This run uses the IHP SG13G2 PDK with a modified .lib file. The gates' delay, capacitance and power values were changed, so the results differ from those of the original IHP SG13G2. The other PDK files (.lef, .gds, wire RC) are unchanged.

File: src/rtl/mc_control_pkg.sv
// Shared opcode/funct constants, state encodings and control-word layout for the
// multicycle controller. MC_CONTROL_ADDI_EN adds the ADDIEX/ADDIWB states.
package mc_control_pkg;

  localparam logic [5:0] OP_RTYPE = 6'b000000;
  localparam logic [5:0] OP_J     = 6'b000010;
  localparam logic [5:0] OP_BEQ   = 6'b000100;
  localparam logic [5:0] OP_BNE   = 6'b000101;
  localparam logic [5:0] OP_ADDI  = 6'b001000;
  localparam logic [5:0] OP_LW    = 6'b100011;
  localparam logic [5:0] OP_SW    = 6'b101011;

  localparam logic [5:0] FUNCT_JR = 6'b001000;

  localparam logic [1:0] PCSRC_ALU    = 2'b00;
  localparam logic [1:0] PCSRC_ALUOUT = 2'b01;
  localparam logic [1:0] PCSRC_JUMP   = 2'b10;
  localparam logic [1:0] PCSRC_REG    = 2'b11;

  localparam logic [2:0] SRCB_B       = 3'b000;
  localparam logic [2:0] SRCB_FOUR    = 3'b001;
  localparam logic [2:0] SRCB_IMM     = 3'b010;
  localparam logic [2:0] SRCB_IMM_SH2 = 3'b011;

  localparam logic [1:0] ALUOP_ADD   = 2'b00;
  localparam logic [1:0] ALUOP_SUB   = 2'b01;
  localparam logic [1:0] ALUOP_FUNCT = 2'b10;

  // TRAP keeps a fixed code so the encoding does not shift with the ADDI option.
  typedef enum logic [3:0] {
    ST_FETCH   = 4'd0,
    ST_DECODE  = 4'd1,
    ST_MEMADR  = 4'd2,
    ST_MEMRD   = 4'd3,
    ST_MEMWB   = 4'd4,
    ST_MEMWR   = 4'd5,
    ST_RTYPEEX = 4'd6,
    ST_RTYPEWB = 4'd7,
    ST_BEQEX   = 4'd8,
    ST_BNEEX   = 4'd9,
    ST_JEX     = 4'd10,
    ST_JREX    = 4'd11,
`ifdef MC_CONTROL_ADDI_EN
    ST_ADDIEX  = 4'd12,
    ST_ADDIWB  = 4'd13,
`endif
    ST_TRAP    = 4'd14
  } state_t;

  typedef struct packed {
    logic       memread;
    logic       memwrite;
    logic       iord;
    logic       irwrite;
    logic       pcen;
    logic       regwrite;
    logic       regdst;
    logic       memtoreg;
    logic       alusrca;
    logic [1:0] pcsource;
    logic [2:0] alusrcb;
    logic [1:0] aluop;
    logic       err;
  } ctrl_t;

  // States that own a memory access and may stall on memready.
  function automatic logic is_mem_state(input state_t s);
    return (s == ST_FETCH) || (s == ST_MEMRD) || (s == ST_MEMWR);
  endfunction

endpackage

File: src/rtl/mc_outdec.sv
// Combinational state-to-control-word decode for mc_control. ADDI states are
// decoded only when MC_CONTROL_ADDI_EN is defined.
module mc_outdec
  import mc_control_pkg::*;
(
  input  state_t state,
  input  logic   memready,
  input  logic   zero,
  output ctrl_t  ctrl
);

  always_comb begin
    ctrl = '0;
    case (state)
      ST_FETCH: begin
        ctrl.memread = 1'b1;
        ctrl.alusrcb = SRCB_FOUR;
        // IR load and PC+4 commit only when the fetch actually completes.
        ctrl.irwrite = memready;
        ctrl.pcen    = memready;
      end
      ST_DECODE: begin
        ctrl.alusrcb = SRCB_IMM_SH2;
      end
      ST_MEMADR: begin
        ctrl.alusrca = 1'b1;
        ctrl.alusrcb = SRCB_IMM;
      end
      ST_MEMRD: begin
        ctrl.memread = 1'b1;
        ctrl.iord    = 1'b1;
      end
      ST_MEMWB: begin
        ctrl.regwrite = 1'b1;
        ctrl.memtoreg = 1'b1;
      end
      ST_MEMWR: begin
        ctrl.memwrite = 1'b1;
        ctrl.iord     = 1'b1;
      end
      ST_RTYPEEX: begin
        ctrl.alusrca = 1'b1;
        ctrl.aluop   = ALUOP_FUNCT;
      end
      ST_RTYPEWB: begin
        ctrl.regwrite = 1'b1;
        ctrl.regdst   = 1'b1;
      end
      ST_BEQEX: begin
        ctrl.alusrca  = 1'b1;
        ctrl.aluop    = ALUOP_SUB;
        ctrl.pcsource = PCSRC_ALUOUT;
        ctrl.pcen     = zero;
      end
      ST_BNEEX: begin
        ctrl.alusrca  = 1'b1;
        ctrl.aluop    = ALUOP_SUB;
        ctrl.pcsource = PCSRC_ALUOUT;
        ctrl.pcen     = ~zero;
      end
      ST_JEX: begin
        ctrl.pcsource = PCSRC_JUMP;
        ctrl.pcen     = 1'b1;
      end
      ST_JREX: begin
        ctrl.pcsource = PCSRC_REG;
        ctrl.pcen     = 1'b1;
      end
`ifdef MC_CONTROL_ADDI_EN
      ST_ADDIEX: begin
        ctrl.alusrca = 1'b1;
        ctrl.alusrcb = SRCB_IMM;
      end
      ST_ADDIWB: begin
        ctrl.regwrite = 1'b1;
      end
`endif
      ST_TRAP: begin
        ctrl.err = 1'b1;
      end
      default: ctrl = '0;
    endcase
  end

endmodule

File: src/rtl/mc_control.sv
// Multicycle MIPS-style controller: state register, next-state logic and memory
// wait watchdog. Define MC_CONTROL_ADDI_EN to execute addi instead of trapping.
module mc_control
  import mc_control_pkg::*;
#(
  parameter int MEM_TIMEOUT = 15,
  parameter int CNT_W       = 4
) (
  input  logic       clk,
  input  logic       rst,
  input  logic [5:0] op_i,
  input  logic [5:0] funct_i,
  input  logic       zero_i,
  input  logic       memready_i,
  output logic       memread_o,
  output logic       memwrite_o,
  output logic       iord_o,
  output logic       irwrite_o,
  output logic       pcen_o,
  output logic       regwrite_o,
  output logic       regdst_o,
  output logic       memtoreg_o,
  output logic       alusrca_o,
  output logic [1:0] pcsource_o,
  output logic [2:0] alusrcb_o,
  output logic [1:0] aluop_o,
  output logic       err_o,
  output logic [3:0] state_o
);

  state_t           state_reg;
  state_t           state_next;
  logic [CNT_W-1:0] wait_cnt_reg;
  logic [CNT_W-1:0] wait_cnt_next;
  logic             mem_wait;
  logic             timeout;
  ctrl_t            ctrl;
  ctrl_t            ctrl_gated;

  assign mem_wait = is_mem_state(state_reg) && !memready_i;

  generate
    if (MEM_TIMEOUT > 0) begin : g_timeout
      assign timeout = mem_wait && (wait_cnt_reg == CNT_W'(MEM_TIMEOUT));
    end else begin : g_no_timeout
      assign timeout = 1'b0;
    end
  endgenerate

  // Non-memory states and completed accesses clear the counter, so every access
  // starts counting from zero on entry.
  always_comb begin
    wait_cnt_next = '0;
    if (mem_wait) begin
      wait_cnt_next = (&wait_cnt_reg) ? wait_cnt_reg : wait_cnt_reg + CNT_W'(1);
    end
  end

  always_comb begin
    state_next = state_reg;
    case (state_reg)
      ST_FETCH:   if (memready_i) state_next = ST_DECODE;
      ST_DECODE: begin
        case (op_i)
          OP_LW, OP_SW: state_next = ST_MEMADR;
          OP_RTYPE:     state_next = ST_RTYPEEX;
          OP_BEQ:       state_next = ST_BEQEX;
          OP_BNE:       state_next = ST_BNEEX;
          OP_J:         state_next = ST_JEX;
`ifdef MC_CONTROL_ADDI_EN
          OP_ADDI:      state_next = ST_ADDIEX;
`endif
          default:      state_next = ST_TRAP;
        endcase
      end
      ST_MEMADR:  state_next = (op_i == OP_SW) ? ST_MEMWR : ST_MEMRD;
      ST_MEMRD:   if (memready_i) state_next = ST_MEMWB;
      ST_MEMWB:   state_next = ST_FETCH;
      ST_MEMWR:   if (memready_i) state_next = ST_FETCH;
      ST_RTYPEEX: state_next = (funct_i == FUNCT_JR) ? ST_JREX : ST_RTYPEWB;
      ST_RTYPEWB: state_next = ST_FETCH;
      ST_BEQEX:   state_next = ST_FETCH;
      ST_BNEEX:   state_next = ST_FETCH;
      ST_JEX:     state_next = ST_FETCH;
      ST_JREX:    state_next = ST_FETCH;
`ifdef MC_CONTROL_ADDI_EN
      ST_ADDIEX:  state_next = ST_ADDIWB;
      ST_ADDIWB:  state_next = ST_FETCH;
`endif
      ST_TRAP:    state_next = ST_TRAP;
      default:    state_next = ST_TRAP;
    endcase
    // A stalled access that has used up its budget traps; memready in the same
    // cycle means mem_wait is low, so completion takes precedence.
    if (timeout) state_next = ST_TRAP;
  end

  always_ff @(posedge clk) begin
    if (rst) begin
      state_reg    <= ST_FETCH;
      wait_cnt_reg <= '0;
    end else begin
      state_reg    <= state_next;
      wait_cnt_reg <= wait_cnt_next;
    end
  end

  mc_outdec u_outdec (
    .state    (state_reg),
    .memready (memready_i),
    .zero     (zero_i),
    .ctrl     (ctrl)
  );

  // Strobes are forced quiet for the whole reset interval, not just after the edge.
  assign ctrl_gated = rst ? '0 : ctrl;

  assign memread_o  = ctrl_gated.memread;
  assign memwrite_o = ctrl_gated.memwrite;
  assign iord_o     = ctrl_gated.iord;
  assign irwrite_o  = ctrl_gated.irwrite;
  assign pcen_o     = ctrl_gated.pcen;
  assign regwrite_o = ctrl_gated.regwrite;
  assign regdst_o   = ctrl_gated.regdst;
  assign memtoreg_o = ctrl_gated.memtoreg;
  assign alusrca_o  = ctrl_gated.alusrca;
  assign pcsource_o = ctrl_gated.pcsource;
  assign alusrcb_o  = ctrl_gated.alusrcb;
  assign aluop_o    = ctrl_gated.aluop;
  assign err_o      = ctrl_gated.err;
  assign state_o    = state_reg;

endmodule

File: config.mk
export PLATFORM = ihp-sg13g2
export DESIGN_NAME = mc_control
export DESIGN_NICKNAME = d
export VERILOG_FILES = /design/src/rtl/mc_control_pkg.sv /design/src/rtl/mc_outdec.sv /design/src/rtl/mc_control.sv
export SDC_FILE = /design/constraint.sdc
export NUM_CORES = 1
export LEC_CHECK = 0
export BUFFER_PORTS_ARGS = -buffer_cell sg13g2_buf_2
export CORE_AREA = 25 25 88 91
export CTS_CLUSTER_SIZE = 4
export DETAILED_ROUTE_END_ITERATION = 8
export DIE_AREA = 0 0 113 116
export LIB_FILES = /design/modified/sg13g2_stdcell_typ_1p20V_25C.lib
export PLACE_DENSITY = 0.7
export SLEW_MARGIN = 5
export SYNTH_ARGS = -nofsm -noshare
export SYNTH_HDL_FRONTEND = slang
export SYNTH_SLANG_ARGS = --single-unit
File: constraint.sdc
create_clock -name clk -period 1.4 [get_ports clk]
set_input_delay 0.28 -clock clk [delete_from_list [all_inputs] [get_ports clk]]
set_output_delay 0.28 -clock clk [all_outputs]
set_load 0.005 [all_outputs]
File: ihp-sg13g2_excerpts/config.mk
# From ihp-sg13g2/config.mk (excerpt)
# A value set with ?= is a default, which the design's own settings replace.
export DONT_USE_CELLS += \
sg13g2_lgcp_1 \
sg13g2_sighold \
sg13g2_slgcp_1 \
sg13g2_dfrbp_2
export CORE_MARGIN ?= 17.5
export PLACE_DENSITY ?= 0.65
export MIN_ROUTING_LAYER    ?= Metal2
export MAX_ROUTING_LAYER    ?= Metal5
File: ihp-sg13g2_excerpts/tech.lef
# From ihp-sg13g2/lef/sg13g2_tech.lef (excerpt)
LAYER Metal2
  TYPE ROUTING ;
  DIRECTION VERTICAL ;
  PITCH 0.48 ;
  WIDTH 0.20 ;
END Metal2
LAYER Metal3
  TYPE ROUTING ;
  DIRECTION HORIZONTAL ;
  PITCH 0.42 ;
  WIDTH 0.20 ;
END Metal3
LAYER Metal4
  TYPE ROUTING ;
  DIRECTION VERTICAL ;
  PITCH 0.48 ;
  WIDTH 0.20 ;
END Metal4
LAYER Metal5
  TYPE ROUTING ;
  DIRECTION HORIZONTAL ;
  PITCH 0.42 ;
  WIDTH 0.20 ;
END Metal5
# From ihp-sg13g2/lef/sg13g2_stdcell.lef (excerpt)
SITE CoreSite
  CLASS CORE ;
  SIZE 0.48 BY 3.78 ;
END CoreSite
File: ihp-sg13g2_excerpts/setRC.tcl
# From ihp-sg13g2/setRC.tcl (excerpt)
# Resistance in kohm and capacitance in pF, per um of wire. Final timing uses extracted values instead.
set_layer_rc -layer Metal2 -resistance 2.53519E-03 -capacitance 1.69121E-04
set_layer_rc -layer Metal3 -resistance 1.54329E-03 -capacitance 1.82832E-04
set_layer_rc -layer Metal4 -resistance 6.31424E-04 -capacitance 1.66454E-04
set_layer_rc -layer Metal5 -resistance 6.84051E-04 -capacitance 8.57431E-05
set_wire_rc -signal -resistance 2.07259E-03 -capacitance 1.73072E-04
set_wire_rc -clock -resistance 2.48603E-03 -capacitance 1.44812E-04
File: ihp-sg13g2_excerpts/modified/cells.lib
/* modified .lib: these are not the original PDK's values */
/* An excerpt, not the whole library; the values are the modified ones that the flow read. It holds,
   for a selection of cell families, the type with the most total area after synthesis (run 1). Some
   cells of the worst setup path after synthesis (run 1) are included. Some of that path's arcs have
   their delay table, with only the index points near the path's slews and loads. The other tables
   are samples, cut to their first index points. Everything else is left out. */
/* /design/modified/sg13g2_stdcell_typ_1p20V_25C.lib (modified) */
library (sg13g2_stdcell_typ_1p20V_25C) {
  delay_model : table_lookup;
  capacitive_load_unit (1,pf);
  leakage_power_unit : "1pW";
  time_unit : "1ns";
  voltage_unit : "1V";
  nom_voltage : 1.2;
  power_lut_template (POWER_7x7ds1) {
    variable_1 : input_transition_time;
    variable_2 : total_output_net_capacitance;
  }
  lu_table_template (TIMING_DELAY_7x7ds1) {
    variable_1 : input_net_transition;
    variable_2 : total_output_net_capacitance;
  }
  power_lut_template (passive_POWER_7x1ds1) {
    variable_1 : input_transition_time;
  }
  cell (sg13g2_a21oi_1) {
    area : 9.072;
    cell_leakage_power : 147.675;
    pin (Y) {
      direction : "output";
      function : "!((A1*A2)+B1)";
      timing () {
        related_pin : "A1";
        timing_sense : negative_unate;
        timing_type : combinational;
        cell_rise (TIMING_DELAY_7x7ds1) {
          index_1 ("0.0186, 0.0966");
          index_2 ("0.001, 0.0234");
          values ( \
            "0.0370591, 0.141175", \
            "0.0573918, 0.166818" \
          );
        }
      }
      internal_power () {
        related_pin : "B1";
        rise_power (POWER_7x7ds1) {
          index_1 ("0.0186, 0.0966, 0.174");
          index_2 ("0.001, 0.0234, 0.039");
          values ( \
            "0.00246935, 0.00296204, 0.00291659", \
            "0.0024039, 0.00268801, 0.0027409", \
            "0.00257347, 0.00260372, 0.00266924" \
          );
        }
      }
    }
    pin (A1) {
      direction : "input";
      capacitance : 0.00325503;
    }
    pin (A2) {
      direction : "input";
      capacitance : 0.00329345;
    }
    pin (B1) {
      direction : "input";
      capacitance : 0.00310855;
    }
  }
  cell (sg13g2_and3_1) {
    area : 12.7008;
    cell_leakage_power : 123.196;
    pin (X) {
      direction : "output";
      function : "(A*B*C)";
      timing () {
        related_pin : "A";
        timing_sense : positive_unate;
        timing_type : combinational;
        cell_rise (TIMING_DELAY_7x7ds1) {
          index_1 ("0.0186, 0.0966, 0.174");
          index_2 ("0.001, 0.0234, 0.039");
          values ( \
            "0.0512432, 0.0943396, 0.119398", \
            "0.069369, 0.112756, 0.137979", \
            "0.0825639, 0.126826, 0.152062" \
          );
        }
      }
    }
    pin (A) {
      direction : "input";
      capacitance : 0.00311894;
    }
    pin (B) {
      direction : "input";
      capacitance : 0.00309272;
    }
    pin (C) {
      direction : "input";
      capacitance : 0.00310265;
    }
  }
  cell (sg13g2_buf_4) {
    area : 14.5152;
    pin (X) {
      direction : "output";
      function : "A";
      timing () {
        related_pin : "A";
        timing_sense : positive_unate;
        timing_type : combinational;
        cell_fall (TIMING_DELAY_7x7ds1) {
          index_1 ("0.0186, 0.0966, 0.174");
          index_2 ("0.001, 0.0936");
          values ( \
            "0.0499557, 0.101317", \
            "0.0798761, 0.132044", \
            "0.09962, 0.153457" \
          );
        }
      }
    }
    pin (A) {
      direction : "input";
      capacitance : 0.00377619;
    }
  }
  cell (sg13g2_buf_8) {
    area : 23.5872;
    cell_leakage_power : 942.058;
    pin (X) {
      direction : "output";
      function : "A";
    }
    pin (A) {
      direction : "input";
      capacitance : 0.0087371;
    }
  }
  cell (sg13g2_dfrbpq_1) {
    area : 48.9888;
    cell_leakage_power : 331.835;
    pin (Q) {
      direction : "output";
      function : "IQ";
      timing () {
        related_pin : "CLK";
        timing_sense : non_unate;
        timing_type : rising_edge;
        cell_rise (TIMING_DELAY_7x7ds1) {
          index_1 ("0.0186, 0.0966");
          index_2 ("0.001, 0.0234, 0.039");
          values ( \
            "0.104729, 0.148443, 0.177464", \
            "0.129902, 0.174, 0.2031" \
          );
        }
      }
    }
    pin (CLK) {
      direction : "input";
      capacitance : 0.00357289;
      internal_power () {
        rise_power (passive_POWER_7x1ds1) {
          index_1 ("0.0186, 0.0966, 0.174");
          values ( \
            "0.00938978, 0.00906142, 0.00908386" \
          );
        }
      }
    }
    pin (D) {
      direction : "input";
      capacitance : 0.00183131;
    }
    pin (RESET_B) {
      direction : "input";
      capacitance : 0.00656179;
    }
    ff (IQ,IQN) {
      clear : "RESET_B'";
      clocked_on : "CLK";
      next_state : "D";
    }
  }
  cell (sg13g2_inv_1) {
    area : 5.4432;
    cell_leakage_power : 85.0543;
    pin (Y) {
      direction : "output";
      function : "!(A)";
      timing () {
        related_pin : "A";
        timing_sense : negative_unate;
        timing_type : combinational;
        cell_rise (TIMING_DELAY_7x7ds1) {
          index_1 ("0.0186, 0.0966, 0.174");
          index_2 ("0.001, 0.0234, 0.039");
          values ( \
            "0.0131614, 0.054334, 0.0820077", \
            "0.0254934, 0.0815226, 0.110299", \
            "0.031654, 0.103059, 0.135192" \
          );
        }
      }
    }
    pin (A) {
      direction : "input";
      capacitance : 0.00306817;
    }
  }
  cell (sg13g2_nand2_1) {
    area : 7.2576;
    cell_leakage_power : 53.6221;
    pin (Y) {
      direction : "output";
      function : "!(A*B)";
      timing () {
        related_pin : "A";
        timing_sense : negative_unate;
        timing_type : combinational;
        cell_rise (TIMING_DELAY_7x7ds1) {
          index_1 ("0.0186, 0.0966");
          index_2 ("0.001, 0.0234, 0.039");
          values ( \
            "0.0118134, 0.0451674, 0.0676499", \
            "0.0227269, 0.0673468, 0.0906313" \
          );
        }
      }
    }
    pin (A) {
      direction : "input";
      capacitance : 0.00242418;
    }
    pin (B) {
      direction : "input";
      capacitance : 0.00250162;
    }
  }
  cell (sg13g2_nor2_1) {
    area : 7.2576;
    cell_leakage_power : 73.8019;
    pin (Y) {
      direction : "output";
      function : "!(A+B)";
      internal_power () {
        related_pin : "B";
        rise_power (POWER_7x7ds1) {
          index_1 ("0.0186, 0.0966");
          index_2 ("0.001, 0.0234, 0.039");
          values ( \
            "0.00154586, 0.001835, 0.00183673", \
            "0.00148813, 0.00165971, 0.00168429" \
          );
        }
      }
    }
    pin (A) {
      direction : "input";
      capacitance : 0.0031319;
    }
    pin (B) {
      direction : "input";
      capacitance : 0.00300663;
    }
  }
  cell (sg13g2_nor4_1) {
    area : 10.8864;
    pin (Y) {
      direction : "output";
      function : "!(A+B+C+D)";
      timing () {
        related_pin : "C";
        timing_sense : negative_unate;
        timing_type : combinational;
        cell_rise (TIMING_DELAY_7x7ds1) {
          index_1 ("0.0186, 0.0966");
          index_2 ("0.001, 0.0234");
          values ( \
            "0.083963, 0.313511", \
            "0.104547, 0.335733" \
          );
        }
      }
    }
    pin (A) {
      direction : "input";
      capacitance : 0.00307635;
    }
    pin (B) {
      direction : "input";
      capacitance : 0.00309309;
    }
    pin (C) {
      direction : "input";
      capacitance : 0.0030615;
    }
    pin (D) {
      direction : "input";
      capacitance : 0.00291757;
    }
  }
  cell (sg13g2_o21ai_1) {
    area : 9.072;
    cell_leakage_power : 108.91;
    pin (Y) {
      direction : "output";
      function : "!((A1+A2)*B1)";
      timing () {
        related_pin : "A1";
        timing_sense : negative_unate;
        timing_type : combinational;
        cell_rise (TIMING_DELAY_7x7ds1) {
          index_1 ("0.0186, 0.0966, 0.174");
          index_2 ("0.001, 0.0234");
          values ( \
            "0.0554784, 0.18561", \
            "0.0791391, 0.212507", \
            "0.0945237, 0.235525" \
          );
        }
      }
    }
    pin (A1) {
      direction : "input";
      capacitance : 0.00289953;
    }
    pin (A2) {
      direction : "input";
      capacitance : 0.00287292;
    }
    pin (B1) {
      direction : "input";
      capacitance : 0.00276028;
    }
  }
  cell (sg13g2_or2_1) {
    area : 9.072;
    cell_leakage_power : 110.299;
    pin (X) {
      direction : "output";
      function : "(A+B)";
      timing () {
        related_pin : "B";
        timing_sense : positive_unate;
        timing_type : combinational;
        cell_fall (TIMING_DELAY_7x7ds1) {
          index_1 ("0.0186, 0.0966, 0.174");
          index_2 ("0.001, 0.0234");
          values ( \
            "0.0670927, 0.11762", \
            "0.0920221, 0.143224", \
            "0.109703, 0.162087" \
          );
        }
      }
    }
    pin (A) {
      direction : "input";
      capacitance : 0.00209844;
    }
    pin (B) {
      direction : "input";
      capacitance : 0.00195255;
    }
  }
  cell (sg13g2_tiehi) {
    area : 7.2576;
    cell_leakage_power : 39.4849;
    pin (L_HI) {
      direction : "output";
      function : "1";
    }
  }
  cell (sg13g2_xnor2_1) {
    area : 14.5152;
    cell_leakage_power : 146.075;
    pin (Y) {
      direction : "output";
      function : "!(A^B)";
      timing () {
        related_pin : "A";
        timing_sense : non_unate;
        timing_type : combinational;
        cell_rise (TIMING_DELAY_7x7ds1) {
          index_1 ("0.0186, 0.0966, 0.174");
          index_2 ("0.001, 0.0234, 0.039");
          values ( \
            "0.0375333, 0.128626, 0.190679", \
            "0.0565371, 0.150822, 0.213127", \
            "0.0683426, 0.169993, 0.232836" \
          );
        }
      }
    }
    pin (A) {
      direction : "input";
      capacitance : 0.0053407;
    }
    pin (B) {
      direction : "input";
      capacitance : 0.00483389;
    }
  }
}
(results with the modified .lib)
==> Use of the excerpt's cells after synthesis (run 1) <==
{ "synth_cell_usage": {"columns": ["cell", "count", "total_area_um2"], "rows": [
  ["dfrbpq_1", 8, 391.9],
  ["nor2_1", 18, 130.6],
  ["a21oi_1", 8, 72.6],
  ["o21ai_1", 7, 63.5],
  ["nand2_1", 8, 58.1],
  ["and3_1", 4, 50.8],
  ["buf_8", 2, 47.2],
  ["buf_4", 3, 43.5],
  ["xnor2_1", 3, 43.5],
  ["inv_1", 7, 38.1],
  ["or2_1", 4, 36.3],
  ["nor4_1", 3, 32.7],
  ["tiehi", 1, 7.3],
  ["other types (15)", 42, 431.8],
  ["total", 118, 1447.8]
]} }

==> Cell delays on the worst setup path before layout (run 1) <==
No wires, ideal clock.
{ "synth_path_start": {"path_kind": "in2out", "port_arrival_ns": 0.2800} }
{ "synth_path_arcs": {"columns": ["cell", "arc", "edges", "input_transition_ns", "load_cap_pF", "arc_delay_ns", "t_out_ns"], "rows": [
  ["buf_4", "A to X", "fall to fall", 0.0000, 0.0288, 0.0582, 0.3382],
  ["or2_1", "B to X", "fall to fall", 0.0288, 0.0121, 0.0955, 0.4336],
  ["nor4_1", "C to Y", "fall to rise", 0.0423, 0.0050, 0.1313, 0.5649]
]} }
{ "synth_capture": {"arrival_ns": 0.5649, "t_required_ns": 1.1200, "path_slack_ns": 0.5551} }

(results with the modified .lib)
==> impl_results.md, run 1 <==
- # rows: 17
- Synthesis warning total: 1
- Routed wl Metal4: around 87 um
- Worst path cell trace: buf_2 > buf_1 > or2_1 > nor4_1 > buf_2
- Cells after Synth: between 100 and 150
- Count leader, synth: nor2_1
- Unrepaired setup endpoints after global routing: false
- Post-synthesis sequential area ratio: 0.271
- Endpoints failing hold: 0
- CTS clk-pin slew, worst paths: ~0.040 ns
- CTS sink count: 8
- Critical path endpoint category: output port
- Clock Skews: 0.00193 ns
- Most used cell, CP: buf_2
- Setup Buffers After CTS: 0
- Metal3 wire length: roughly 1200 um
- Slew @ Worst Pin: approximately 0.15 ns
- Hold crit path type: reg2reg
- Clock Tree Buf Depth: 2
- Gr ovfl total: 0
- Core area: around 4000 um^2
- Final period util: 0.757
- Vias: between 900 and 1,000
- Die W: around 110 um
- Fin crit period: between 1 and 1.5 ns
- FF/Latch Area: approximately 400 um^2
- Gpl congestion: ~0.5
- Multi-input gate area: about 910 um^2
- CTS tree: done
- Delay-heaviest family, CP: buffers and inverters
- Max-fanout violation count: 0
- Normalized max-slew margin: 0.941
- Area Overhead vs Synth: 24.1%
- DR top layer: Metal4
- DRT iter0 DRCs: 86
- Share of cells above drive strength 1: 0.256
- Initial Util: 0.361
- WL Metal2: ~2300 um
- Clock Tree Root: buf_2
- Ports: 37
- Die Ht: about 120 um
- N_diodes: 0
- Hold Buf Count CTS: 0
- PwrDens: around 620 nW/um^2
- Vias in the first global route: 896
- Overall power: roughly 1.1 mW
- Post-layout util: 0.448
- Gr usage total: 0.0382
- DR pass1 iterations: 4
- Crit-path max cell delay: approximately 0.12 ns
- Avg Cell Area, Syn: about 12 um^2
- Post-synth top area share: 0.271
- CP max stage cell: or2_1
- Startpoint Class: input pin
- Hpwl dp: 3180 um
- H-tree depth: 1
- Crit path buf inv count: 3
- Mapped cell area: 1450 um^2
- Antenna violations before repair: 0
- Largest net degree at the start of global routing: 9
- Critical path class: in2out
- Status: finished clean
- Static Leak: 104 nW
- First-pass GRT wire length: ~5600 um
- Max cap viols: 0
- Fin Hold WS: approximately 0.21 ns
- Layout Nets: 182
- Leading area contributor after synthesis: dfrbpq_1
- Total wire length: about 3700 um
- Top_reg_cell synth: dfrbpq_1
- Final worst setup slack: approximately 0.34 ns
- Dominant cells by area after synthesis: dfrbpq_1, nor2_1, nor3_1, a21oi_1, o21ai_1
- Top cells by instance count after synthesis: nor2_1, nor3_1, a21oi_1, dfrbpq_1, nand2_1
- Synth unique cells: 28
- DR vias/cell: 5.74
- Setup violations, final: 0
- Tap cells: 0
- Wire length per cell: between 20 and 25 um
- Yosys reg bits: 8
- PortBufs: 35
- Worst skew pair latency: ~0.12 ns
- Critical Path AT: just under 0.8 ns
- Slew Limit Fails: 0
- Remaining DRCs: 0
- Number of gates resized after CTS: 0
- Num CTS Buffers: 3
- VDD IR max: ~1.8 mV
- Die area: 13,100 um^2
- Pre-CTS worst setup slack: 0.344 ns
- Worst path required time: around 1.1 ns
- ANT nets after route: 0
- Setup TNS Final: 0 ns
- FMAX: ~940 MHz
- # fillers: 270
- CP max FO: 7
==> cell usage in the layout, fill, tap and decap left out <==
master | synthesis | final
and3_1 | 4 | 4
nand2_2 | 1 | 1
or2_2 | 1 | 1
xnor2_1 | 3 | 3
nor2_1 | 18 | 18
nand4_1 | 3 | 3
tiehi | 1 | 8
nor3_2 | 2 | 2
a22oi_1 | 2 | 2
nor2b_1 | 5 | 5
nor4_1 | 3 | 3
o21ai_1 | 7 | 7
dfrbpq_1 | 8 | 8
nand2b_1 | 2 | 2
or2_1 | 4 | 4
and2_1 | 1 | 1
a21oi_1 | 8 | 8
buf_1 | 1 | 7
nand3_1 | 5 | 5
nor3_1 | 12 | 12
a221oi_1 | 3 | 3
nand3b_1 | 2 | 2
a21o_1 | 1 | 1
inv_1 | 7 | 7
buf_2 | 0 | 38
tielo | 1 | 1
nand2_1 | 8 | 8
==> layer usage <==
layer   global-route usage  vias to the layer above
Metal1                   -                      498
Metal2               0.113                      418
Metal3              0.0465                       25
Metal4                   0                        0
Metal5                   0                        -
==> worst paths after layout <==
kind / startpoint / to / slack (ns) / cells after the start
max: rst / irwrite_o / 0.34 / 5
min: wait_cnt_reg[0] / wait_cnt_reg[0] / 0.21 / 1
min reg2reg: wait_cnt_reg[0] / wait_cnt_reg[0] / 0.21 / 1
max reg2reg: state_o[3] / wait_cnt_reg[2] / 0.61 / 6
==> final cells by class <==
class / instances / share of cell area
inverter: 7 / 0.0212
tie: 9 / 0.0364
multi-input combinational: 95 / 0.504
sequential: 8 / 0.218
timing repair buffer: 42 / 0.205
clock buffer: 3 / 0.0152
==> cells by family after synthesis <==
| kind of cell | count (synthesis) | share of synthesized area |
|---|---|---|
| other | 2 | 0.0100 |
| buffers and inverters | 13 | 0.0940 |
| AOI/OAI and AO/OA | 21 | 0.148 |
| and+or+nand+nor | 71 | 0.447 |
| DFF | 8 | 0.271 |
| xor gates and xnor gates | 3 | 0.0301 |
==> power breakdown <==
group / internal [mW] / switching, mW / total, mW
clock network: 0.0531 / 0.0509 / 0.104
registers: 0.332 / 0.0428 / 0.375
logic: 0.280 / 0.346 / 0.626
total: 0.665 / 0.440 / 1.11
==> stage by stage <==
stage / std cells / area, um^2
2_1_floorplan: 125 / 1500
5_1_grt: 164 / 1800
3_3_place_gp: 161 / 1770
3_5_place_dp: 161 / 1770
4_1_cts: 164 / 1800
6_report: 164 / 1800
(Power assumes the default switching activity.)
==> run 2, diff against run 1 <==
==> constraint.sdc (replaced) <==
create_clock -name clk -period 1 [get_ports clk]
set_input_delay 0.2 -clock clk [delete_from_list [all_inputs] [get_ports clk]]
set_output_delay 0.2 -clock clk [all_outputs]
set_load 0.005 [all_outputs]
(results with the modified .lib)
==> run 2 against run 1 <==
Against the previous run:
- clock skew shrank 0.00067 ns
- die area is the same
- highest routed layer unchanged
- routed wire length shrank 1.0%
- first-iteration DRC count shrank 10%
- critical path depth is the same
- clock power grew 38%
- sequential share of layout area shrank 0.17 points
- clock-buffer cell count is the same
- final cell count grew 1.2%
==> impl_results.md, run 2 (same netlist as run 1, synthesis figures left out) <==
- Hold Buf Count CTS: 0 (unchanged)
- Vias: 910 (was 941)
- # fillers: 259 (was 270)
- Most frequent cells in the layout: buf_2, nor2_1, nor3_1 (unchanged)
- R2R cell count: 7 (was 6)
- Setup violations, final: 0 (unchanged)
- Max cap viols: 0 (unchanged)
- Final worst setup slack: 0.104 ns (was 0.340 ns)
- Die W: 113 um (unchanged)
- Pre-CTS worst setup slack: 0.172 ns (was 0.344 ns)
- Initial Util: 0.361 (unchanged)
- Crit path buf inv count: 2 (was 3)
- Max-fanout violation count: 0 (unchanged)
- Area Overhead vs Synth: 25.1% (was 24.1%)
- Routed wl Metal4: 118 um (was 87 um)
- Largest net degree at the start of global routing: 9 (unchanged)
- N_diodes: 0 (unchanged)
- Num CTS Buffers: 3 (unchanged)
- Critical path depth in cells: 5 (unchanged)
- Normalized max-slew margin: 0.938 (was 0.941)
- Hold crit path type: reg2reg (unchanged)
- PwrDens: 864 nW/um^2 (was 615 nW/um^2)
- CTS clk-pin slew, worst paths: 0.04 ns (about the same)
- Most common cell after layout, fill and taps aside: buf_2 (unchanged)
- DR pass1 iterations: 4 (unchanged)
- DR vias/cell: 5.48 (was 5.74)
- Slew @ Worst Pin: 0.154 ns (was 0.147 ns)
- CTS tree: done (unchanged)
- Total wire length: 3610 um (was 3650 um)
- DRT iter0 DRCs: 77 (was 86)
- VDD IR max: 9.02 mV (was 1.79 mV)
- Worst skew pair latency: 0.12 ns (about the same)
- # rows: 17 (unchanged)
- Post-Place Cells: 163 (was 161)
- Post-layout util: 0.452 (was 0.448)
- Worst path required time: 0.80 ns (was 1.12 ns)
- Worst path cell trace: inv_1 > nand2_1 > nor4_1 > or2_1 > buf_2 (was buf_2 > buf_1 > or2_1 > nor4_1 > buf_2)
- Remaining DRCs: 0 (unchanged)
- Share of cells above drive strength 1: 0.253 (was 0.256)
- Metal3 wire length: 1240 um (about the same)
- Clock Tree Root: buf_2 (unchanged)
- First-pass GRT wire length: 5590 um (was 5620 um)
- Ports: 37 (unchanged)
- Core area: 4010 um^2 (unchanged)
- WL Metal2: 2250 um (was 2320 um)
- Die Ht: 116 um (unchanged)
- CTS sink count: 8 (unchanged)
- PortBufs: 35 (unchanged)
- Status: finished clean (unchanged)
- Endpoints failing hold: 0 (unchanged)
- CP max stage cell: dfrbpq_1 (was or2_1)
- Gr usage total: 0.0383 (was 0.0382)
- Critical Path AT: 0.70 ns (was 0.78 ns)
- Antenna violations before repair: 0 (unchanged)
- CP max FO: 7 (unchanged)
- Delay-heaviest family, CP: simple AND/OR/NAND/NOR gates (was buffers and inverters)
- Slew Limit Fails: 0 (unchanged)
- H-tree depth: 1 (unchanged)
- Unrepaired setup endpoints after global routing: false (unchanged)
- ANT nets after route: 0 (unchanged)
- Critical path class: reg2out (was in2out)
- Gpl congestion: 0.502 (about the same)
- Clock Skews: 0.00125 ns (was 0.00193 ns)
- Startpoint Class: flop (was input pin)
- Die area: 13,100 um^2 (unchanged)
- Static Leak: 106 nW (was 104 nW)
- Critical path endpoint category: output port (unchanged)
- Fin crit period: approximately 0.90 ns
- Crit-path max cell delay: 0.16 ns (was 0.12 ns)
- Worst hold stages: 1 (unchanged)
- Wire length per cell: 21.8 um (was 22.3 um)
- Setup TNS Final: 0 ns (unchanged)
- Vias in the first global route: 899 (was 896)
- Gr ovfl total: 0 (unchanged)
- Design area: 1810 um^2 (was 1800 um^2)
- Setup Buffers After CTS: 0 (unchanged)
- FMAX: ~1100 MHz
- Clock Tree Buf Depth: 2 (unchanged)
- Hpwl dp: 3150 um (was 3180 um)
- Number of gates resized after CTS: 0 (unchanged)
- Final period util: 0.896
- Tap cells: 0 (unchanged)
- Layout Nets: 184 (was 182)
- Non-Filler Instances: 166 (was 164)
- Cell Area, Placed: 1780 um^2 (was 1770 um^2)
## run 2: changes by cell type in the layout (fill, tap and decap cells not counted)
cell   before  now
buf_1       7    9
## run 2: path summary, 6_finish.rpt
| check | endpoint | slack [ns] | startpoint |
|---|---|---|---|
| setup / recovery | regwrite_o | 0.10 | state_o[1] |
| hold / removal | wait_cnt_reg[0] | 0.22 | wait_cnt_reg[0] |
| setup reg to reg | state_o[1] | 0.20 | state_o[1] |
| hold reg to reg | wait_cnt_reg[0] | 0.22 | wait_cnt_reg[0] |
## run 2: per-stage QoR
step	hold WS [ns]	total power [mW]
floorplan	0.193	1.15
global placement	0.207	1.43
detailed placement	0.212	1.43
CTS	0.221	1.58
global route	0.235	1.69
finish	0.218	1.56
## run 2: where the power goes
group	switching [mW]	internal (mW)
clock network	0.0689	0.0743
registers	0.0851	0.466
logic	0.466	0.404
## run 2: cell type report
cell class	count	area [um^2]	share of cell area
multi-input combinational	95	905	0.500
sequential	8	392	0.216
inverter	7	38.1	0.0210
tie	9	65.3	0.0361
clock buffer	3	27.2	0.0150
timing repair buffer	44	383	0.211
## run 2: routing by layer
layer,track usage,part of all wire,up-vias
Metal5,0,0,-
Metal4,0,0.033,0
Metal1,-,-,502
Metal3,0.0473,0.34,24
Metal2,0.113,0.62,384
==> run 3, diff against run 2 <==
--- a/config.mk
+++ b/config.mk
@@ -5,13 +5,14 @@
 export SDC_FILE = /design/constraint.sdc
 export NUM_CORES = 1
 export LEC_CHECK = 0
+export ABC_AREA = 1
 export BUFFER_PORTS_ARGS = -buffer_cell sg13g2_buf_2
 export CORE_AREA = 25 25 88 91
 export CTS_CLUSTER_SIZE = 4
 export DETAILED_ROUTE_END_ITERATION = 8
 export DIE_AREA = 0 0 113 116
 export LIB_FILES = /design/modified/sg13g2_stdcell_typ_1p20V_25C.lib
-export PLACE_DENSITY = 0.7
+export PLACE_DENSITY = 0.75
 export SLEW_MARGIN = 5
 export SYNTH_ARGS = -nofsm -noshare
 export SYNTH_HDL_FRONTEND = slang
(results with the modified .lib)
==> run 3 against run 2 <==
Against the previous run:
- fmax rose by 7.7%
- clock-buffer cell count unchanged
- clock power grew 5%
==> impl_results.md, run 3 <==
- Worst path cell trace: nor2_2 > inv_1 > nor3_2 > nand2b_1 > buf_2 (was inv_1 > nand2_1 > nor4_1 > or2_1 > buf_2)
- Setup violations, final: 0 (unchanged)
- Top cells by instance count after synthesis: inv_1, nand2_1, nand2b_1, nand3_1, nor2_1 (was nor2_1, nor3_1, a21oi_1, dfrbpq_1, nand2_1)
- Final period util: 0.833 (was 0.896)
- Crit path buf inv count: 2 (unchanged)
- Num CTS Buffers: 3 (unchanged)
- # rows: 17 (unchanged)
- Synth unique cells: 21 (was 28)
- Crit-path max cell delay: 0.17 ns (was 0.16 ns)
- Critical path class: reg2out (unchanged)
- Critical path endpoint category: output port (unchanged)
- Wire length per cell: 16.9 um (was 21.8 um)
- Area Overhead vs Synth: 23.0% (was 25.1%)
- Die W: 113 um (unchanged)
- Post-synthesis sequential area ratio: 0.242 (was 0.271)
- Clock Tree Buf Depth: 2 (unchanged)
- CP max stage cell: dfrbpq_1 (unchanged)
- Gr ovfl total: 0 (unchanged)
- Leading area contributor after synthesis: dfrbpq_1 (unchanged)
- Post-synth top area share: 0.242 (was 0.271)
- Vias: 915 (was 910)
- DR pass1 iterations: 4 (unchanged)
- CTS sink count: 8 (unchanged)
- Critical Path AT: 0.63 ns (was 0.70 ns)
- Top_reg_cell synth: dfrbpq_1 (unchanged)
- Avg Cell Area, Syn: 10.3 um^2 (was 12.3 um^2)
- Core area: 4010 um^2 (unchanged)
- Max cap viols: 0 (unchanged)
- Most frequent cells in the layout: buf_2, inv_1, nand2_1 (was buf_2, nor2_1, nor3_1)
- Ports: 37 (unchanged)
- Post-layout util: 0.496 (was 0.452)
- Die area: 13,100 um^2 (unchanged)
- Pre-CTS worst setup slack: 0.243 ns (was 0.172 ns)
- CP max FO: 8 (was 7)
- Layout Nets: 219 (was 184)
- Overall power: 1.73 mW (was 1.56 mW)
- Hold crit path type: reg2reg (unchanged)
- Share of cells above drive strength 1: 0.308 (was 0.253)
- PwrDens: 867 nW/um^2 (was 864 nW/um^2)
- Vias in the first global route: 953 (was 899)
- Cells after Synth: 157 (was 118)
- Total wire length: 3400 um (was 3610 um)
- Dominant cells by area after synthesis: dfrbpq_1, nand2_1, inv_1, nand2b_1, nand3_1 (was dfrbpq_1, nor2_1, nor3_1, a21oi_1, o21ai_1)
- VDD IR max: 5.66 mV (was 9.02 mV)
- Count leader, synth: inv_1 (was nor2_1)
- Clock Tree Root: buf_2 (unchanged)
- Tap cells: 0 (unchanged)
- Setup Buffers After CTS: 0 (unchanged)
- Antenna violations before repair: 0 (unchanged)
- Static Leak: 97.7 nW (was 106 nW)
- H-tree depth: 1 (unchanged)
- Normalized max-slew margin: 0.955 (was 0.938)
- Initial Util: 0.404 (was 0.361)
- Yosys reg bits: 8 (unchanged)
- Status: finished clean (unchanged)
- FMAX: 1200 MHz (was 1120 MHz)
- Flop2flop setup slack: 0.40 ns (was 0.20 ns)
- Worst path required time: 0.80 ns (about the same)
- Setup TNS Final: 0 ns (unchanged)
- CTS tree: done (unchanged)
- PortBufs: 35 (unchanged)
- Unrepaired setup endpoints after global routing: false (unchanged)
- DRT iter0 DRCs: 26 (was 77)
- Synthesis warning total: 1 (unchanged)
- Max-fanout violation count: 0 (unchanged)
- Hold Buf Count CTS: 0 (unchanged)
- CTS clk-pin slew, worst paths: 0.04 ns (about the same)
- Endpoints failing hold: 0 (unchanged)
- Worst skew pair latency: 0.12 ns (about the same)
- First-pass GRT wire length: 5590 um (unchanged)
- FF/Latch Area: 392 um^2 (unchanged)
- Multi-input gate area: 905 um^2 (unchanged)
- Remaining DRCs: 0 (unchanged)
- Number of gates resized after CTS: 0 (unchanged)
- Most common cell after layout, fill and taps aside: buf_2 (unchanged)
- Clock Skews: 0.000384 ns (was 0.00125 ns)
- # fillers: 272 (was 259)
- Startpoint Class: flop (unchanged)
- Gr usage total: 0.0375 (was 0.0383)
- Mapped cell area: 1620 um^2 (was 1450 um^2)
- Largest net degree at the start of global routing: 9 (unchanged)
- Slew Limit Fails: 0 (unchanged)
- Hpwl dp: 3010 um (was 3150 um)
- DR vias/cell: 4.55 (was 5.48)
- Fin crit period: 0.833 ns (was 0.896 ns)
- Die Ht: 116 um (unchanged)
- Fin Hold WS: 0.208 ns (was 0.218 ns)
- N_diodes: 0 (unchanged)
- Final worst setup slack: 0.167 ns (was 0.104 ns)
- Slew @ Worst Pin: 0.113 ns (was 0.154 ns)
- Delay-heaviest family, CP: simple AND/OR/NAND/NOR gates (unchanged)
- ANT nets after route: 0 (unchanged)
- Gpl congestion: 0.530 (was 0.502)
[run 3: metal layers]
layer   GRT usage  vias to the layer above  wire [um]
Metal5          0                        -          0
Metal4          0                        0         16
Metal3     0.0526                        6       1310
Metal2      0.102                      354       2070
Metal1          -                      555          -
[run 3: logic make-up after synthesis]
family / synth area share
AO/OA/AOI/OAI: 0.0594
AND/OR/NAND/NOR: 0.500
buffers and inverters: 0.189
other: 0.00897
flip-flops: 0.242
[run 3: worst paths after layout]
kind                         from         endpoint  cells after the start
setup / recovery       state_o[1]           pcen_o                      5
hold / removal    wait_cnt_reg[2]  wait_cnt_reg[2]                      3
setup reg to reg       state_o[1]       state_o[3]                     10
hold reg to reg   wait_cnt_reg[2]  wait_cnt_reg[2]                      3
[run 3: cell type report]
type	count	share of cell area
flip-flops and latches	8	0.197
repair buffers	36	0.163
tie cells	9	0.0328
clock buffers	3	0.0137
inverters	44	0.139
multi-input cells	101	0.455
[run 3: report_power, final]
part	internal (mW)	switching [mW]	total (mW)
clock	0.0745	0.0752	0.150
sequential	0.469	0.0867	0.556
combinational	0.487	0.534	1.02
total	1.03	0.696	1.73
[run 3: stage by stage]
| step | cells | instance area (um^2) |
|---|---|---|
| after floorplan | 164 | 1670 |
| after global placement | 198 | 1960 |
| after detailed placement | 198 | 1960 |
| after CTS | 201 | 1990 |
| after global routing | 201 | 1990 |
| final | 201 | 1990 |
[run 3: worst reg2reg max path: stages, from the launching register on]
cell      delay [ns]
dfrbpq_1        0.19
inv_2           0.03
nand2_2         0.03
nand2b_1        0.04
nand3_1         0.09
nand2_2         0.04
nand2_2         0.02
inv_2           0.02
nand3b_1        0.04
nand2b_1        0.02
inv_1           0.02
